$ cat src/rtl/div_hilo_ctrl_pkg.sv
// Shared constants for the divider sequencer and HI/LO register file.
// State encodings are plain constants so legacy code can compare against them.
package div_hilo_ctrl_pkg;
  localparam int DATA_WIDTH_DEF  = 32;
  localparam int WDOG_CYCLES_DEF = 48;

  localparam logic [1:0] ST_IDLE  = 2'b00;
  localparam logic [1:0] ST_ISSUE = 2'b01;
  localparam logic [1:0] ST_WAIT  = 2'b10;
  localparam logic [1:0] ST_DRAIN = 2'b11;
endpackage

$ cat src/rtl/div_hilo_ctrl_hilo_regfile.sv
// HI/LO architectural registers: an MT write port plus a divide-commit port.
// A commit wins over an MT write in the same cycle.
module hilo_regfile #(
  parameter int DATA_WIDTH = 32
) (
  input  logic                  clk,
  input  logic                  rst,
  input  logic                  i_mthi,
  input  logic                  i_mtlo,
  input  logic [DATA_WIDTH-1:0] i_mt_data,
  input  logic                  i_cmt_en,
  input  logic [DATA_WIDTH-1:0] i_cmt_hi,
  input  logic [DATA_WIDTH-1:0] i_cmt_lo,
  output logic [DATA_WIDTH-1:0] o_hi,
  output logic [DATA_WIDTH-1:0] o_lo
);
  logic [DATA_WIDTH-1:0] r_hi, r_lo;

  always_ff @(posedge clk or posedge rst) begin
    if (rst) begin
      r_hi <= '0;
      r_lo <= '0;
    end else if (i_cmt_en) begin
      r_hi <= i_cmt_hi;
      r_lo <= i_cmt_lo;
    end else begin
      if (i_mthi) r_hi <= i_mt_data;
      if (i_mtlo) r_lo <= i_mt_data;
    end
  end

  assign o_hi = r_hi;
  assign o_lo = r_lo;
endmodule

$ cat src/rtl/div_hilo_ctrl.sv
// Sequences the shared iterative divider for EX and owns HI/LO.
// Optional macro DIV_ZERO_BYPASS_EN: divide-by-zero completes locally without the divider.
module div_hilo_ctrl
  import div_hilo_ctrl_pkg::*;
#(
  parameter int DATA_WIDTH  = DATA_WIDTH_DEF,
  parameter int WDOG_CYCLES = WDOG_CYCLES_DEF
) (
  input  logic                  clk,
  input  logic                  rst,
  input  logic                  ex_div_req,
  input  logic                  ex_div_signed,
  input  logic [DATA_WIDTH-1:0] ex_rs,
  input  logic [DATA_WIDTH-1:0] ex_rt,
  input  logic                  ex_mthi,
  input  logic                  ex_mtlo,
  input  logic                  ex_mfhilo,
  input  logic                  ex_flush,
  output logic                  ex_stall,
  output logic [DATA_WIDTH-1:0] hi,
  output logic [DATA_WIDTH-1:0] lo,
  output logic                  div_start,
  output logic                  div_signed_o,
  output logic [DATA_WIDTH-1:0] div_dividend,
  output logic [DATA_WIDTH-1:0] div_divisor,
  input  logic                  div_busy,
  input  logic                  div_complete,
  input  logic [DATA_WIDTH-1:0] div_quotient,
  input  logic [DATA_WIDTH-1:0] div_remainder,
  output logic                  wdog_err
);
  localparam int CW = $clog2(WDOG_CYCLES + 1);

  logic [1:0]            r_state, w_state_nxt;
  logic [DATA_WIDTH-1:0] r_dividend, r_divisor;
  logic                  r_signed;
  logic [CW-1:0]         r_wdog_cnt;
  logic                  r_wdog_err;

  logic w_bypass, w_req_ok, w_launch, w_bypass_cmt, w_div_cmt;
  logic w_cmp, w_wdog_hit, w_mt_ok, w_stall;

`ifdef DIV_ZERO_BYPASS_EN
  assign w_bypass = (ex_rt == '0);
`else
  assign w_bypass = 1'b0;
`endif

  assign w_req_ok     = ex_div_req & ~ex_flush;
  assign w_launch     = (r_state == ST_IDLE) & w_req_ok & ~w_bypass & ~div_busy;
  assign w_bypass_cmt = (r_state == ST_IDLE) & w_req_ok & w_bypass;
  assign w_cmp        = div_complete & ((r_state == ST_WAIT) | (r_state == ST_DRAIN));
  // A flush arriving with the completion still kills the result.
  assign w_div_cmt    = (r_state == ST_WAIT) & div_complete & ~ex_flush;
  assign w_wdog_hit   = (r_state != ST_IDLE) & ((r_wdog_cnt + CW'(1)) == CW'(WDOG_CYCLES));
  assign w_mt_ok      = ((r_state == ST_IDLE) | (r_state == ST_DRAIN)) & ~ex_flush;

  always_comb begin
    w_state_nxt = r_state;
    case (r_state)
      ST_IDLE:  if (w_launch) w_state_nxt = ST_ISSUE;
      ST_ISSUE: w_state_nxt = ex_flush ? ST_DRAIN : ST_WAIT;
      ST_WAIT:  if (div_complete) w_state_nxt = ST_IDLE;
                else if (ex_flush) w_state_nxt = ST_DRAIN;
      ST_DRAIN: if (div_complete) w_state_nxt = ST_IDLE;
      default:  w_state_nxt = ST_IDLE;
    endcase
    if (w_wdog_hit && !w_cmp) w_state_nxt = ST_IDLE;
  end

  // Anything younger than an in-flight DIV waits; the DIV itself holds EX too.
  always_comb begin
    w_stall = 1'b0;
    case (r_state)
      ST_IDLE:  w_stall = w_req_ok;
      ST_ISSUE: w_stall = 1'b1;
      ST_WAIT:  w_stall = 1'b1;
      ST_DRAIN: w_stall = w_req_ok;
      default:  w_stall = 1'b0;
    endcase
  end

  always_ff @(posedge clk or posedge rst) begin
    if (rst) begin
      r_state    <= ST_IDLE;
      r_dividend <= '0;
      r_divisor  <= '0;
      r_signed   <= 1'b0;
      r_wdog_cnt <= '0;
      r_wdog_err <= 1'b0;
    end else begin
      r_state <= w_state_nxt;
      if (w_launch) begin
        r_dividend <= ex_rs;
        r_divisor  <= ex_rt;
        r_signed   <= ex_div_signed;
      end
      // Counter is zero while the start pulse is out, so it counts cycles since start.
      if (w_launch)                r_wdog_cnt <= '0;
      else if (r_state != ST_IDLE) r_wdog_cnt <= r_wdog_cnt + CW'(1);
      if (w_wdog_hit && !w_cmp) r_wdog_err <= 1'b1;
    end
  end

  hilo_regfile #(.DATA_WIDTH(DATA_WIDTH)) u_hilo (
    .clk       (clk),
    .rst       (rst),
    .i_mthi    (ex_mthi & w_mt_ok),
    .i_mtlo    (ex_mtlo & w_mt_ok),
    .i_mt_data (ex_rs),
    .i_cmt_en  (w_div_cmt | w_bypass_cmt),
    .i_cmt_hi  (w_bypass_cmt ? ex_rs : div_remainder),
    .i_cmt_lo  (w_bypass_cmt ? {DATA_WIDTH{1'b1}} : div_quotient),
    .o_hi      (hi),
    .o_lo      (lo)
  );

  assign ex_stall     = w_stall;
  assign div_start    = (r_state == ST_ISSUE);
  assign div_signed_o = r_signed;
  assign div_dividend = r_dividend;
  assign div_divisor  = r_divisor;
  assign wdog_err     = r_wdog_err;
endmodule

$ cat config.mk
export PLATFORM = ihp-sg13g2
export DESIGN_NAME = div_hilo_ctrl
export DESIGN_NICKNAME = d
export VERILOG_FILES = /design/src/rtl/div_hilo_ctrl_pkg.sv /design/src/rtl/div_hilo_ctrl_hilo_regfile.sv /design/src/rtl/div_hilo_ctrl.sv
export SDC_FILE = /design/constraint.sdc
export NUM_CORES = 1
export LEC_CHECK = 0
export BUFFER_PORTS_ARGS = -buffer_cell sg13g2_buf_4
export CORE_ASPECT_RATIO = 0.75
export CORE_MARGIN = 20
export CORE_UTILIZATION = 30
export CTS_CLUSTER_SIZE = 7
export DETAILED_ROUTE_END_ITERATION = 7
export SLEW_MARGIN = 0
export SYNTH_ARGS = -nofsm -noshare
export SYNTH_HDL_FRONTEND = slang
export SYNTH_SLANG_ARGS = --single-unit
export TNS_END_PERCENT = 50
$ cat constraint.sdc
create_clock -name clk -period 2.7 [get_ports clk]
set_clock_uncertainty 0.05 [all_clocks]
set_input_delay 0.27 -clock clk [delete_from_list [all_inputs] [get_ports clk]]
set_output_delay 0.27 -clock clk [all_outputs]
set_load 0.05 [all_outputs]
==> results.md, run 1 <==
* Outcome: finished with violations
* Failing checks: max-fanout violations
* Crit Path Category: reg -> reg
* Setup Buffers After CTS at 0
* Placer Congestion at 0.591
* Final Max Tran Viols at 0
* Number of I/O pins at 270
* Initial antenna violation count at 0
* Net Count, Synth at 585
* RSZ-0062 raised after global routing: no
* GRT Total Usage at 7.12%
* Post-route cell area at 0.0164 mm²
* Post-placement cell count at 748
* Clock sinks at 138
* Post-route minimum period at 1.81 ns
* Hpwl dp at 23.9 mm
* CTS max path bufs at 3
* Syn Area/Cell at 24.8 µm²
* Via count at 4610
* Reg clk slew, reported paths at 0.03 ns
* PD cells at 677 mW/mm²
* P_leak at 1390 nW
* Placed Area at 0.0148 mm²
* Relative slew slack at 72.4%
* Hold_buf cts at 0
* # resized after CTS at 0
* Area delta synth->final at 47.7%
* Well Taps at 0
* Die width at 262 µm
* FILL cells at 2035
* Avg WL per Cell at 36.4 µm
* Final setup TNS at 0 ns
* XOR/XNOR Fraction of Synth Area at 0.393%
* Die height at 207 µm
* Combinational family with the most area after synthesis: multiplexers
* Die Area at 0.0541 mm²
* Starting density of the core at 30.8%
* FF+latch area at 0.00676 mm²
* Pin count of the biggest net entering global routing at 17
* FP Rows at 43
* Warnings, synthesis at 1
* Core area at 0.0360 mm²
* CP Data Arrival Time at 2.01 ns
* Post-DRT Antenna Nets at 0
* Area leader, netlist: dfrbpq_1
* Max Cap Violations at 0
* First-pass GRT wire length at 42.3 mm
* H-tree depth at 5
* Iter 0 DRT Violations at 163
* IO Port Bufs at 268
* Max-fanout violation count at 1
* Post-synthesis mux area share at 21.1%
* CP Data Required Time at 2.90 ns
* CTS tree: done
* Register area share after synthesis at 61.0%
* Nets at 937
* Compound-Gate Fraction of Synth Area at 7.38%
* Synth top area cells: dfrbpq_1 (61%), mux2_1 (21%), buf_8 (3.4%)
* Non-filler cells in the finished layout at 807
* Post-synth top area share at 61.0%
* Final Hold Viols at 0
* Synthesized area at 0.0111 mm²
* Worst setup SP type: flip-flop
* Final period util at 67.0%
* Least-Margin Pin Slew at 0.693 ns
* Endpoints failing setup at 0
* Most common cell after layout, fill and taps aside: buf_4
* DRC Markers at 0
* CP Max Fanout at 8
* Worst-Skew Late Latency at 0.36 ns
* FMAX at 553 MHz
* Root buffer cell: buf_8
* Fraction of layout cells with a size suffix above 1 at 41.5%
* Footprint of the multi-input gates at 0.00348 mm²
* Crit. End Element: flip-flop
* Number of buffers created by CTS at 49
* Diode count at 0
* Synth Flop Type: dfrbpq_1
* Post-Syn Instances at 447
* Cell variety after synth at 27
* Final wirelength at 29.4 mm
* Worst VDD drop at 7.47 mV
* Vias/cell at 5.71
* Leading cell types in the layout, fill and taps excluded: buf_4 (268), dfrbpq_1 (138), mux2_1 (129)
* DR pass1 iterations at 4
* Vias in the first global route at 5300
* Min-delay worst type: in -> reg
* Yosys reg bits at 138
* Post-synthesis simple-gate area fraction at 2.50%
* Grt ovf at 0
## kinds of logic after synthesis
family                    Yosys count
buffers and inverters              67
AOI/OAI and AO/OA                  81
DFF                               138
muxes                             129
xor gates and xnor gates            3
and+or+nand+nor                    29
## critical path, cell delays in order, from the launching register on
cell and delay (ns):
dfrbpq_1 0.22, buf_1 0.13, or2_1 0.19, nor3_2 0.32, buf_2 0.25, buf_1 0.29, mux2_1 0.23
## registers in the layout, indices dropped and copies added (netlist names)
name          count
div_divisor      32
u_hilo.o_hi      32
u_hilo.o_lo      32
r_wdog_cnt        6
wdog_err          1
div_signed_o      1
r_state           2
div_dividend     32
## worst paths after layout
kind | cells past startpoint | startpoint | end | slack (ns)
worst max-delay path | 6 | r_state[1] | div_dividend[27] | 0.89
worst min-delay path | 2 | ex_div_signed | div_signed_o | 0.05
worst max register to register | 6 | r_state[1] | div_dividend[27] | 0.89
worst min register to register | 2 | u_hilo.o_lo[12] | u_hilo.o_lo[12] | 0.25
max in group asynchronous | 5 | rst | u_hilo.o_hi[25] | 1.74
min in group asynchronous | 2 | rst | div_dividend[8] | 0.14
## report_power, final
group	total, W	internal [W]	switching [W]
registers	0.00452	0.00415	0.000369
clock network	0.00252	0.00176	0.000756
logic	0.00405	0.00164	0.00241
total	0.0111	0.00755	0.00353
## final cells by class
type,count,share of cell area (%)
timing repair buffer,329,26.7
inverter,39,1.31
multi-input combinational,242,21.3
clock inverter,10,0.332
sequential,138,41.3
clock buffer,49,9.18
## cell usage after synthesis, types with 2 or more instances
library cell and instances:
a21o_1 4, a21oi_1 3, a21oi_2 2, a22oi_1 33, and2_1 2, buf_16 4, buf_2 6, buf_8 16
dfrbpq_1 138, inv_1 39, mux2_1 129, nand2_1 2, nand2b_1 5, nand3_1 4, nor2_1 6, nor2b_1 2
nor3_2 3, o21ai_1 39, xor2_1 2
## metrics by stage
stage | power [W] | setup WS, ns | util, % | hold WS [ns]
floorplan | 0.00706 | 0.968 | - | 0.222
global placement | 0.00862 | 0.898 | 41.1 | 0.241
detailed placement | 0.00863 | 0.857 | 41.1 | 0.241
CTS | 0.0112 | 0.888 | 45.4 | 0.0170
global route | 0.0115 | 0.783 | 45.4 | 0.00870
finish | 0.0111 | 0.891 | 45.4 | 0.0457
## routing by layer
| layer | global-route usage, % | wire (µm) |
|---|---|---|
| Metal4 | 0 | 367 |
| Metal3 | 12.8 | 14400 |
| Metal5 | 0 | 0 |
| Metal2 | 16.0 | 14600 |
Power figures use the tool's default switching activity.
==> run 2: changes to the inputs <==
==> constraint.sdc (replaced) <==
create_clock -name clk -period 1.6 [get_ports clk]
set_clock_uncertainty 0.05 [all_clocks]
set_input_delay 0.16 -clock clk [delete_from_list [all_inputs] [get_ports clk]]
set_output_delay 0.16 -clock clk [all_outputs]
set_load 0.05 [all_outputs]
==> run 2 against run 1 <==
The run still ends with max-fanout violations unresolved. Count of clock-buffer cells in the layout unchanged. Combinational power increased by 76%. Cell area increased by 11%. Total power increased by 72%. Sequential power increased by 69%. Non-clock buffer count increased by 110. Register-to-register slack got worse by 0.79 ns. Via count increased by 8.9%. Flip-flop and latch count unchanged. Worst hold slack got worse by 0.014 ns. Critical endpoint is now u_hilo.o_hi[8].
==> results.md, run 2 (same netlist as run 1, synthesis figures left out) <==
* PD cells at 1050 mW/mm²
* Well Taps at 0
* Fraction of layout cells with a size suffix above 1 at 37.6%
* Reg clk slew, reported paths at 0.02 ns
* Worst VDD drop at 15.9 mV
* CP Max Fanout at 8
* Number of I/O pins at 270
* FP Rows at 43
* Seq pwr share at 40.2%
* CP Data Arrival Time at 1.70 ns
* Worst reg-to-reg setup slack at 0.1 ns
* Sw power at 0.00606 W
* Min-delay worst type: in -> reg
* CP Data Required Time at 1.80 ns
* Least-Margin Pin Slew at 0.318 ns
* FILL cells at 1896
* Pin count of the biggest net entering global routing at 17
* Internal Power at 0.0130 W
* Placed Area at 0.0150 mm²
* Placer Congestion at 0.583
* Metal2 wire length at 17.0 mm
* Most common cell after layout, fill and taps aside: buf_4
* GRT Total Usage at 7.74%
* Number of buffers created by CTS at 49
* DR pass1 iterations at 4
* Leading cell types in the layout, fill and taps excluded: buf_4 (269), dfrbpq_1 (138), mux2_1 (129)
* Crit-path leading delay family: compound AO/OA/AOI/OAI gates
* IO Port Bufs at 268
* Sw frac at 31.9%
* Crit. End Element: flip-flop
* Die height at 207 µm
* First-pass GRT wire length at 45.8 mm
* Final wirelength at 31.9 mm
* # resized after CTS at 0
* H-tree depth at 5
* FMAX at 666 MHz
* Comb power frac at 37.5%
* Relative slew slack at 87.3%
* Max-fanout violation count at 1
* Area delta synth->final at 63.8%
* Vias/cell at 5.47
* Post-route minimum period at 1.50 ns
* Final setup margin at 0.0985 ns
* Final Hold Viols at 0
* Via count at 5020
* Post-placement cell count at 762
* Vias in the first global route at 5709
* CP Buf/Inv Count at 2
* Initial antenna violation count at 0
* Core area at 0.0360 mm²
* Crit Path Category: reg -> reg
* DRC Markers at 0
* Die width at 262 µm
* WL Metal4 at 310 µm
* Worst setup SP type: flip-flop
* Final Max Tran Viols at 0
* Clock sinks at 138
* RSZ-0062 raised after global routing: no
* Non-filler cells in the finished layout at 917
* Outcome: finished with violations
* Iter 0 DRT Violations at 167
* Final setup TNS at 0 ns
* CTS max path bufs at 3
* Hpwl dp at 24.3 mm
* Die Area at 0.0541 mm²
* Root buffer cell: buf_8
* Failing checks: max-fanout violations
* Final period util at 93.8%
* Worst-Skew Late Latency at 0.37 ns
* Top Layer Used: Metal5
* Avg WL per Cell at 34.8 µm
* CP max stage cell: a21oi_2
* CTS tree: done
* Place WS at 0.106 ns
* Hold_buf cts at 96
* Max Cap Violations at 0
* Post-route cell area at 0.0182 mm²
* Setup Buffers After CTS at 0
* P_leak at 1320 nW
* Crit path cell chain: buf_1 -> nand2b_1 -> a21o_1 -> a21oi_2 -> buf_2 -> mux2_1
* Grt ovf at 0
* Endpoints failing setup at 0
* Clock network fraction of design power at 22.3%
* Diode count at 0
* Starting density of the core at 30.8%
* Metal3 wire len at 14.6 mm
* Post-DRT Antenna Nets at 0
* CP peak stage delay at 0.26 ns
* Hold Slack at 0.0314 ns
* Nets at 1047
run 2: path summary, 6_finish.rpt:
| path | depth (start not counted) | from | endpoint |
|---|---|---|---|
| max reg2reg | 6 | r_state[1] | u_hilo.o_hi[8] |
| min reg2reg | 1 | wdog_err | wdog_err |
| max in group asynchronous | 4 | rst | div_dividend[25] |
| min | 3 | div_quotient[24] | u_hilo.o_lo[24] |
| min in group asynchronous | 3 | rst | u_hilo.o_hi[10] |
| max | 6 | r_state[1] | u_hilo.o_hi[8] |
run 2: per-stage QoR:
stage / total power (W) / util [%]
after floorplan: 0.0119 / -
after detailed placement: 0.0147 / 41.7
after global placement: 0.0147 / 41.7
after global routing: 0.0197 / 50.4
after CTS: 0.0191 / 50.4
final: 0.0190 / 50.4
run 2: power groups by stage:
stage                     combinational, W  sequential [W]  clock, W
after floorplan                    0.00182          0.0101         0
after global placement             0.00700         0.00765         0
after detailed placement           0.00703         0.00766         0
after CTS                          0.00720         0.00765   0.00428
after global routing               0.00748         0.00780   0.00445
final                              0.00713         0.00765   0.00424
run 2: area by class of cell:
class                   instances  area, µm²  area share (%)
flip-flops and latches        138       6760            37.2
repair buffers                439       6150            33.8
multi-input cells             242       3480            19.2
clock buffers                  49       1500            8.28
inverters                      39        218            1.20
clock inverters                10       54.4           0.300
run 2: metal layers:
layer	vias to the layer above	global-route usage, %
Metal2	2333	18.3
Metal4	2	0.122
Metal1	2637	-
Metal3	48	13.1
Metal5	-	0
run 2: worst register-to-register path, stage delays in order, from the launching register on:
cell and delay, ns:
dfrbpq_1 0.21, buf_1 0.14, nand2b_1 0.12, a21o_1 0.14, a21oi_2 0.26, buf_2 0.25
mux2_1 0.19
==> run 3: changes to the inputs <==
--- a/config.mk
+++ b/config.mk
@@ -5,6 +5,7 @@
 export SDC_FILE = /design/constraint.sdc
 export NUM_CORES = 1
 export LEC_CHECK = 0
+export ABC_AREA = 1
 export BUFFER_PORTS_ARGS = -buffer_cell sg13g2_buf_4
 export CORE_ASPECT_RATIO = 0.75
 export CORE_MARGIN = 20
==> run 3 against run 2 <==
The flow still finishes with violations (max-fanout violations). Worst hold slack worse by 0.016 ns. Fmax up 12%. Via count grew 12%. Non-clock buffer count grew 3. Sequential share of layout area fell by 1.6 points. Cell area is 4.4% higher. Core utilization fell by 2.5 points. Combinational power increased by 0.7%. Largest power group unchanged.
==> results.md, run 3 <==
* Failing checks: max-fanout violations
* Outcome: finished with violations
* Initial antenna violation count at 0
* IO Port Bufs at 268
* Via count at 5619
* Final Max Tran Viols at 0
* Vias/cell at 5.02
* CP peak stage delay at 0.37 ns
* Core area at 0.0396 mm²
* Top post-synthesis cells by count: inv_1 (141), dfrbpq_1 (138), o21ai_1 (133), mux2_1 (65), nand2_2 (60)
* Diode count at 0
* Min-delay worst type: in -> reg
* Setup Buffers After CTS at 0
* Final wirelength at 32.3 mm
* H-tree depth at 5
* Placed Area at 0.0158 mm²
* Die height at 215 µm
* Fraction of layout cells with a size suffix above 1 at 36.3%
* Max Cap Violations at 0
* Yosys reg bits at 138
* Cell variety after synth at 20
* Die width at 273 µm
* PD cells at 1000 mW/mm²
* P_leak at 1490 nW
* Final Hold Viols at 0
* Number of I/O pins at 270
* Post-route minimum period at 1.34 ns
* Vias in the first global route at 6145
* DR pass1 iterations at 4
* # resized after CTS at 0
* Most used cell, CP: nand2_2
* Crit Path Category: in -> reg
* Final period util at 83.5%
* Worst hold start: div_quotient[30]
* Clock sinks at 138
* Starting density of the core at 30.9%
* FP Rows at 45
* CP Data Required Time at 1.79 ns
* Reg clk slew, reported paths at 0.03 ns
* DRC Markers at 0
* Grt ovf at 0
* Post-route cell area at 0.0190 mm²
* Nets at 1250
* Reg2reg path depth at 8
* Die Area at 0.0586 mm²
* Worst reg-to-reg setup slack at 0.28 ns
* Synth Flop Type: dfrbpq_1
* Hpwl dp at 24.6 mm
* Worst-Skew Late Latency at 0.36 ns
* Well Taps at 0
* Relative slew slack at 90.2%
* Placer Congestion at 0.597
* Hold_buf cts at 95
* Worst reg2reg startpoint: r_state[1]
* CP max stage cell: dlygate4sd3_1
* Root buffer cell: buf_8
* Area leader, netlist: dfrbpq_1
* Number of buffers created by CTS at 49
* FMAX at 748 MHz
* Non-filler cells in the finished layout at 1120
* R2R Path End: u_hilo.o_hi[22]
* Post-DRT Antenna Nets at 0
* Warnings, synthesis at 1
* Crit path cell chain: dlygate4sd3_1 -> buf_4 -> nand2_2 -> inv_1 -> nand2_2 -> buf_1 -> buf_1 -> nand2_1 -> o21ai_1 -> nand2_2 -> o21ai_1
* RSZ-0062 raised after global routing: no
* Endpoints failing setup at 0
* Setup crit start: div_complete
* Hold Path End: u_hilo.o_lo[30]
* Area delta synth->final at 55.1%
* Worst setup SP type: primary input
* CP Data Arrival Time at 1.53 ns
* Post-Syn Instances at 653
* First-pass GRT wire length at 46.8 mm
* Most common cell after layout, fill and taps aside: buf_4
* Post-synth top area share at 55.3%
* Most common cell in the netlist: inv_1
* Max-fanout violation count at 1
* GRT Total Usage at 7.27%
* Register area share after synthesis at 55.3%
* Synthesized area at 0.0122 mm²
* Syn Area/Cell at 18.7 µm²
* CTS tree: done
* CTS max path bufs at 3
* Synth top area cells: dfrbpq_1 (55%), o21ai_1 (9.9%), mux2_1 (9.7%)
* Worst VDD drop at 22.6 mV
* Post-placement cell count at 965
* Least-Margin Pin Slew at 0.245 ns
* Hold Path Stages at 5
* Crit. End Element: flip-flop
* Avg WL per Cell at 28.9 µm
* CP Max Fanout at 8
* Net Count, Synth at 791
* Final setup TNS at 0 ns
* Iter 0 DRT Violations at 167
* Leading cell types in the layout, fill and taps excluded: buf_4 (273), inv_1 (150), dfrbpq_1 (138)
* Pin count of the biggest net entering global routing at 17
[run 3: changes by cell type in the layout (fill, tap and decap cells not counted), sizes merged, moves of 3 or more]
cell and change:
o21ai +94, nand2 +108, buf +3, inv +102, nor2 +6, mux2 -64
a21o -4, a22oi -33
[run 3: where the power goes]
group,switching (W),total [W],internal (W)
Sequential,0.000620,0.00760,0.00698
Clock,0.00124,0.00422,0.00298
Combinational,0.00436,0.00718,0.00282
[run 3: area by class of cell]
class | count | area (µm²)
Fill cell | 2218 | 20600
Sequential cell | 138 | 6760
Timing Repair Buffer | 442 | 6170
Multi-Input combinational cell | 340 | 3700
Clock buffer | 49 | 1500
Inverter | 141 | 773
Clock inverter | 10 | 54.4
[run 3: logic make-up (layout without fill, tap and decap cells)]
group,Yosys count,count (layout),share of synthesized area [%]
xor gates and xnor gates,1,1,0.119
DFF,138,138,55.3
muxes,65,65,9.65
AOI/OAI and AO/OA,137,137,10.2
buffers and inverters,175,642,14.4
and+or+nand+nor,137,137,10.3
[run 3: worst max-delay path by stage]
stage	to	slack [ns]
after floorplan	div_dividend[0]	0.58
after global placement	u_hilo.o_hi[25]	0.29
after detailed placement	u_hilo.o_hi[22]	0.26
after CTS	u_hilo.o_lo[17]	0.26
after global routing	u_hilo.o_lo[17]	0.1
final	u_hilo.o_hi[22]	0.26
[run 3: metrics by stage]
stage / hold WS [ns] / util [%] / setup slack, ns / total power (W)
after detailed placement: 0.229 / 40.0 / 0.258 / 0.0147
after CTS: 0.000845 / 47.8 / 0.261 / 0.0191
final: 0.0153 / 47.9 / 0.263 / 0.0190
after global routing: 0.00427 / 47.9 / 0.0976 / 0.0198
after floorplan: 0.225 / - / 0.582 / 0.0122
after global placement: 0.233 / 40.0 / 0.285 / 0.0146
[run 3: per-layer routing]
metal   track usage, %  routed length, µm
Metal5               0                 13
Metal2            16.6              16600
Metal4               0                127
Metal3            12.8              15600
[run 3: critical path, delay by kind of cell]
family | cells | cell delay [ns]
AO/OA/AOI/OAI | 2 | 0.13
buffers and inverters | 5 | 0.94
AND/OR/NAND/NOR | 4 | 0.30
